==> config.mk <==
export PLATFORM = asap7
export DESIGN_NAME = regfile_mp
export DESIGN_NICKNAME = d
export VERILOG_FILES = /design/src/rtl/regfile_pkg.sv /design/src/rtl/regfile_rd_port.sv /design/src/rtl/regfile_mp.sv
export SDC_FILE = /design/constraint.sdc
export NUM_CORES = 2
export LEC_CHECK = 0
export ABC_AREA = 1
export BUFFER_PORTS_ARGS = -buffer_cell BUFx2_ASAP7_75t_R
export CAP_MARGIN = 0
export CORE_UTILIZATION = 45
export CORNER = TC
export CTS_CLUSTER_SIZE = 14
export DETAILED_ROUTE_END_ITERATION = 10
export PLACE_DENSITY = 0.77
export SLEW_MARGIN = 30
export SYNTH_ARGS = -nofsm -noshare
export SYNTH_HDL_FRONTEND = slang
export SYNTH_SLANG_ARGS = --single-unit
export TNS_END_PERCENT = 20
==> constraint.sdc <==
# times in ps, capacitances in fF
create_clock -name clk -period 360 [get_ports clk]
set_clock_uncertainty 15 [all_clocks]
set_input_delay 18 -clock clk [delete_from_list [all_inputs] [get_ports clk]]
set_output_delay 18 -clock clk [all_outputs]
set_load 10 [all_outputs]
==> src/rtl/regfile_pkg.sv <==
// regfile_pkg: shared types and constants for the multi-port register file.
//   rf_state_t  - sequencer state: RF_CLEAR wipes storage after reset, RF_RUN is normal operation
//   RF_ZERO_IDX - index of the hardware-zero register x0
package regfile_pkg;

    typedef enum logic {
        RF_CLEAR = 1'b0,
        RF_RUN   = 1'b1
    } rf_state_t;

    localparam int RF_ZERO_IDX = 0;

endpackage

==> src/rtl/regfile_rd_port.sv <==
// regfile_rd_port: one registered read lane of the register file.
//   clk, rst_n  - clock, synchronous active-low reset (clears data)
//   en          - read enable; data holds when low
//   addr        - register index to read
//   force_zero  - high while storage is being cleared; forces data to 0 regardless of en
//   wr_en       - qualified same-cycle write (already excludes x0 and CLEAR)
//   wr_addr     - same-cycle write index
//   wr_data     - same-cycle write data, forwarded on an address match
//   mem_word    - storage word at addr
//   data        - registered read data, 1-cycle latency
module regfile_rd_port
    import regfile_pkg::*;
#(
    parameter int DATA_WIDTH = 32,
    parameter int ADDR_WIDTH = 5
) (
    input  logic                  clk,
    input  logic                  rst_n,
    input  logic                  en,
    input  logic [ADDR_WIDTH-1:0] addr,
    input  logic                  force_zero,
    input  logic                  wr_en,
    input  logic [ADDR_WIDTH-1:0] wr_addr,
    input  logic [DATA_WIDTH-1:0] wr_data,
    input  logic [DATA_WIDTH-1:0] mem_word,
    output logic [DATA_WIDTH-1:0] data
);

    logic [DATA_WIDTH-1:0] rd_val;

    // x0 wins over bypass so the physical x0 entry is never observable.
    always_comb begin
        rd_val = mem_word;
        if (addr == ADDR_WIDTH'(RF_ZERO_IDX))
            rd_val = '0;
        else if (wr_en && (wr_addr == addr))
            rd_val = wr_data;
    end

    always_ff @(posedge clk) begin
        if (!rst_n)
            data <= '0;
        else if (force_zero)
            data <= '0;
        else if (en)
            data <= rd_val;
    end

endmodule

==> src/rtl/regfile_mp.sv <==
// regfile_mp: single-write, NUM_RD-read integer register file with hardware
// zero x0, write-first bypass, per-port read enables, a debug tap and a
// post-reset clear sequencer.
//   clk, rst_n - clock, synchronous active-low reset
//   rd_en      - [NUM_RD] per-port read enables
//   rd_addr    - packed read indices, port i at [i*ADDR_WIDTH +: ADDR_WIDTH]
//   rd_data    - packed registered read data, port i at [i*DATA_WIDTH +: DATA_WIDTH]
//   wr_en, wr_addr, wr_data - write port (x0 writes are discarded)
//   dbg_addr   - debug tap index
//   dbg_data   - registered debug tap data, refreshed every cycle
//   ready      - high once the clear sequence has finished
//   wr_drop    - one-cycle pulse when a write was discarded during CLEAR
module regfile_mp
    import regfile_pkg::*;
#(
    parameter int DATA_WIDTH = 32,
    parameter int ADDR_WIDTH = 5,
    parameter int NUM_RD     = 2
) (
    input  logic                         clk,
    input  logic                         rst_n,
    input  logic [NUM_RD-1:0]            rd_en,
    input  logic [NUM_RD*ADDR_WIDTH-1:0] rd_addr,
    output logic [NUM_RD*DATA_WIDTH-1:0] rd_data,
    input  logic                         wr_en,
    input  logic [ADDR_WIDTH-1:0]        wr_addr,
    input  logic [DATA_WIDTH-1:0]        wr_data,
    input  logic [ADDR_WIDTH-1:0]        dbg_addr,
    output logic [DATA_WIDTH-1:0]        dbg_data,
    output logic                         ready,
    output logic                         wr_drop
);

    localparam int DEPTH = 1 << ADDR_WIDTH;

    if (NUM_RD < 1 || NUM_RD > 4) begin : g_bad_num_rd
        $error("regfile_mp: NUM_RD must be in 1..4");
    end

    rf_state_t             state;
    logic [ADDR_WIDTH-1:0] clr_cnt;
    logic [DATA_WIDTH-1:0] mem [DEPTH];

    logic [NUM_RD-1:0][ADDR_WIDTH-1:0] rd_addr_a;
    logic [NUM_RD-1:0][DATA_WIDTH-1:0] rd_data_a;

    logic clearing;
    logic wr_run;

    assign rd_addr_a = rd_addr;
    assign rd_data   = rd_data_a;
    assign clearing  = (state == RF_CLEAR);
    // Only RUN-state writes to a non-zero index reach storage or the bypass.
    assign wr_run    = !clearing && wr_en && (wr_addr != ADDR_WIDTH'(RF_ZERO_IDX));

    // Sequencer. clr_cnt starts at 1 because x0 never needs clearing; it
    // saturates at the top index and stays there through RUN.
    always_ff @(posedge clk) begin
        if (!rst_n) begin
            state   <= RF_CLEAR;
            clr_cnt <= ADDR_WIDTH'(1);
            ready   <= 1'b0;
            wr_drop <= 1'b0;
        end else if (clearing) begin
            wr_drop <= wr_en;
            if (clr_cnt == {ADDR_WIDTH{1'b1}}) begin
                state <= RF_RUN;
                ready <= 1'b1;
            end else begin
                clr_cnt <= clr_cnt + ADDR_WIDTH'(1);
            end
        end else begin
            wr_drop <= 1'b0;
        end
    end

    // Storage has no reset: it is wiped by the CLEAR walk instead.
    always_ff @(posedge clk) begin
        if (rst_n) begin
            if (clearing)
                mem[clr_cnt] <= '0;
            else if (wr_run)
                mem[wr_addr] <= wr_data;
        end
    end

    for (genvar i = 0; i < NUM_RD; i++) begin : g_rd
        regfile_rd_port #(
            .DATA_WIDTH (DATA_WIDTH),
            .ADDR_WIDTH (ADDR_WIDTH)
        ) u_port (
            .clk        (clk),
            .rst_n      (rst_n),
            .en         (rd_en[i]),
            .addr       (rd_addr_a[i]),
            .force_zero (clearing),
            .wr_en      (wr_run),
            .wr_addr    (wr_addr),
            .wr_data    (wr_data),
            .mem_word   (mem[rd_addr_a[i]]),
            .data       (rd_data_a[i])
        );
    end

    regfile_rd_port #(
        .DATA_WIDTH (DATA_WIDTH),
        .ADDR_WIDTH (ADDR_WIDTH)
    ) u_dbg (
        .clk        (clk),
        .rst_n      (rst_n),
        .en         (1'b1),
        .addr       (dbg_addr),
        .force_zero (clearing),
        .wr_en      (wr_run),
        .wr_addr    (wr_addr),
        .wr_data    (wr_data),
        .mem_word   (mem[dbg_addr]),
        .data       (dbg_data)
    );

endmodule

==> qor.yml <==
grt:
  grt_overflow: 0
  use_m4: 0.101
  grtUsageTotal: 0.164
  use_m2: 0.343
  grtUsagem3: 0.319
  grt_pass1_vias: 84700
  grt_pass1_wl_um: 56100
  grt_max_degree: 75
  busiest_layer: "M2"
synth:
  synth_xor_area_frac: 0.00137
  synth_ff_type: "DFFHQNx1"
  synth_top_cell_area_share: 0.281
  synth_comb_area_leader: "compound AO/OA/AOI/OAI gates"
  synth.avg_cell_area_um2: 0.121
  syn_area_um2: 1170
  yosysSeqAreaShare: 0.281
  async_reset_ff_frac: 0
  synth.distinct_cells: 40
  syn-num-nets: 9753
  yosys.area.top_type: "DFFHQNx1"
  synth_fa_ha_area_frac: 0
  synthTopCellsByArea: "DFFHQNx1, OAI21x1, AO21x1, NAND2x1, AOI21x1"
  synth-simple-area-share: 0.199
  yosysWarnings: 1
  synth_top_cells_by_count: "AO21x1, OAI21x1, NAND2x1"
  synth_cells: 9696
  synth_seq_cells: 1128
  yosys.cell_count.top_type: "AO21x1"
  synth_compound_area_frac: 0.423
worst_setup_path:
  critical_path_class: "register to register"
  r2r-start: "state"
  crit_required_ps: 430
  cp-endpoint: "mem[10][8]"
  rrSetupSlack_ps: -42
  end_kind: "register"
  cp.arrival_ps: 472
  start_kind: "register"
  critPathLaunch: "state"
  reg2reg_to: "mem[10][8]"
  crit_fanout: 11
  rr_worst_depth: 14
power:
  power.clock.fraction: 0.359
  peakVddDrop_v: 0.00634
  p_per_area_nw_per_um2: 8340
  power_mw: 11.0
  leakagePower_nw: 1340
  p_int_mw: 7.76
  combPwrFrac: 0.213
  netSwitchingPower_mw: 3.24
  sw_frac_of_total: 0.294
  seqPwrFrac: 0.427
sta:
  slew_headroom: 0.175
  worst_slack_ps: -42.3
  fin_crit_ps: 402
  max_freq_mhz: 2490
  worstMarginPinSlew_ps: 264
  hold_viol_final: 0
  slew_viol_final: 0
  setup_viol: 1108
  period_share: 1.12
  grt_setup_unrepaired: "yes"
finish:
  layoutNonFillerInstCount: 10700
  fillCellCount: 11200
  nets: 10200
  area.growth.synth_to_final_pct: 12.5
  antenna_cells: 0
  drive_gt1_frac: 0.249
  utilization: 0.510
cts:
  cts_tree: "built"
  numCtsBuffers: 90
  htree_levels: 3
  clkLatencyLatePin_ps: 107
  cts_root_buffer: "BUFx16f"
  cts_buffer_depth: 3
  clk_pin_slew_ps: 14
  clock-sinks: 1128
floorplanning:
  fp.dieH_um: 53.0
  fp.dieW_um: 53.0
  core_um2: 2590
  rows: 188
  io_pins: 155
  initial_core_util: 0.453
  die_area_um2: 2810
detailed_routing:
  wl_per_cell_um: 3.93
  vias_per_cell: 9.42
  drt_wl_total_um: 42100
  vias: 101000
  first_pass_iters: 6
  post-route-drc-count: 0
  drt_iter0_drc: 2201
  ant_nets: 0
flow_run:
  maxCapViolations: 0
placement:
  numPortBuffers: 154
  place_inst: 10200
  dp.final_hpwl_um: 27500
  gp_congestion: 0.640
status:
  status: "finished, violations left"
  failed_checks: "setup timing"
min_path:
  hold_path_class: "input pin to register"
cell type report:
type | instances | area (µm²) | share of cell area
Inverter | 332 | 15.3 | 0.0116
Clock buffer | 92 | 38.9 | 0.0295
Sequential cell | 1128 | 329 | 0.249
Multi-Input combinational cell | 7207 | 745 | 0.565
Tap cell | 566 | 16.5 | 0.0125
Clock inverter | 6 | 1.39 | 0.00105
Timing Repair Buffer | 1375 | 172 | 0.131
flip-flops by register name (all words and copies together), names as in the netlist:
signal,flops
clr_cnt,5
g_rd.u_port.data,64
mem,1024
ready,1
state,1
u_dbg.data,32
wr_drop,1
worst max-delay path: stages (launching register included):
cell,delay (ps)
DFFHQNx1,61
INVx3,15
NAND2x2,12
AOI21x1,21
BUFx6f,25
BUFx6f,18
NAND3x2,11
NAND2x2,21
INVx3,17
AND3x4,32
AND2x6,33
BUFx6f,23
BUFx12f,18
BUFx6f,28
OAI21x1,11
how the worst min path moves through the flow:
stage / start / endpoint / slack [ps] / depth (start not counted)
4_1_cts: wr_data[31] / g_rd[1].u_port.data[31] / 0.4 / 8
2_1_floorplan: wr_en / wr_drop / 6 / 1
3_5_place_dp: rst_n / clr_cnt[0] / 35 / 2
5_1_grt: wr_data[19] / g_rd[0].u_port.data[19] / 16 / 8
6_report: wr_data[31] / g_rd[1].u_port.data[31] / 21 / 8
3_3_place_gp: rst_n / clr_cnt[0] / 33 / 2
metrics by stage:
stage	setup slack, ps	TNS (ps)	area [µm²]	hold slack [ps]
final	-42.3	-24849	1320	21.3
after CTS	-24.9	-14938	1290	0.421
after floorplan	-16.9	-12464	1180	5.57
after detailed placement	-43.7	-20832	1210	34.8
after global placement	-41.3	-18646	1210	33.5
after global routing	-46.1	-30884	1320	15.5
kinds of logic (layout without fill, tap and decap cells):
| kind of cell | count (synthesis) | count (layout) |
|---|---|---|
| AOI/OAI and AO/OA | 4685 | 4685 |
| and+or+nand+nor | 2507 | 2512 |
| buffers and inverters | 1366 | 1805 |
| DFF | 1128 | 1128 |
| xor gates and xnor gates | 10 | 10 |
layout by cell type (no fill, tap or decap), drive strengths merged, types with 2 or more instances in the layout:
cell,count
XOR2,6
AOI221,41
XNOR2,4
NAND3,68
NOR3,17
AO221,30
OA21,412
AOI21,577
CKINVDC,2
NOR2,374
BUF,1467
INV,336
OA211,81
AOI211,32
OR3,14
AND2,205
NAND2,1508
OAI22,23
DFFHQN,1128
OR5,2
AOI22,22
AND4,13
AO21,1793
AND3,310
OAI21,1673
what timing repair did:
item / 4_1_cts / 5_1_grt
pin swaps: 37 / 53
hold buffers: 179 / 0
setup buffers: 42 / 89
setup endpoints to repair: 1058 / 1112
endpoints found under the hold margin: 1096 / 0
gates resized for setup: 315 / 290
cloned: 22 / 46
routing by layer:
layer / vias to the layer above / routed length [µm]
M7: - / 71
M6: 18 / 152
M5: 114 / 1920
M4: 1521 / 9540
M3: 11500 / 19200
M2: 53600 / 11100
M1: 34000 / -
power groups by stage:
stage | combinational [mW] | sequential, mW | clock (mW)
finish | 2.35 | 4.70 | 3.95
CTS | 2.27 | 4.69 | 3.90
detailed placement | 2.20 | 4.79 | 0
global route | 2.39 | 4.71 | 4.03
global placement | 2.17 | 4.78 | 0
floorplan | 1.81 | 4.72 | 0
Note: power is estimated with default switching activity, not from simulation.
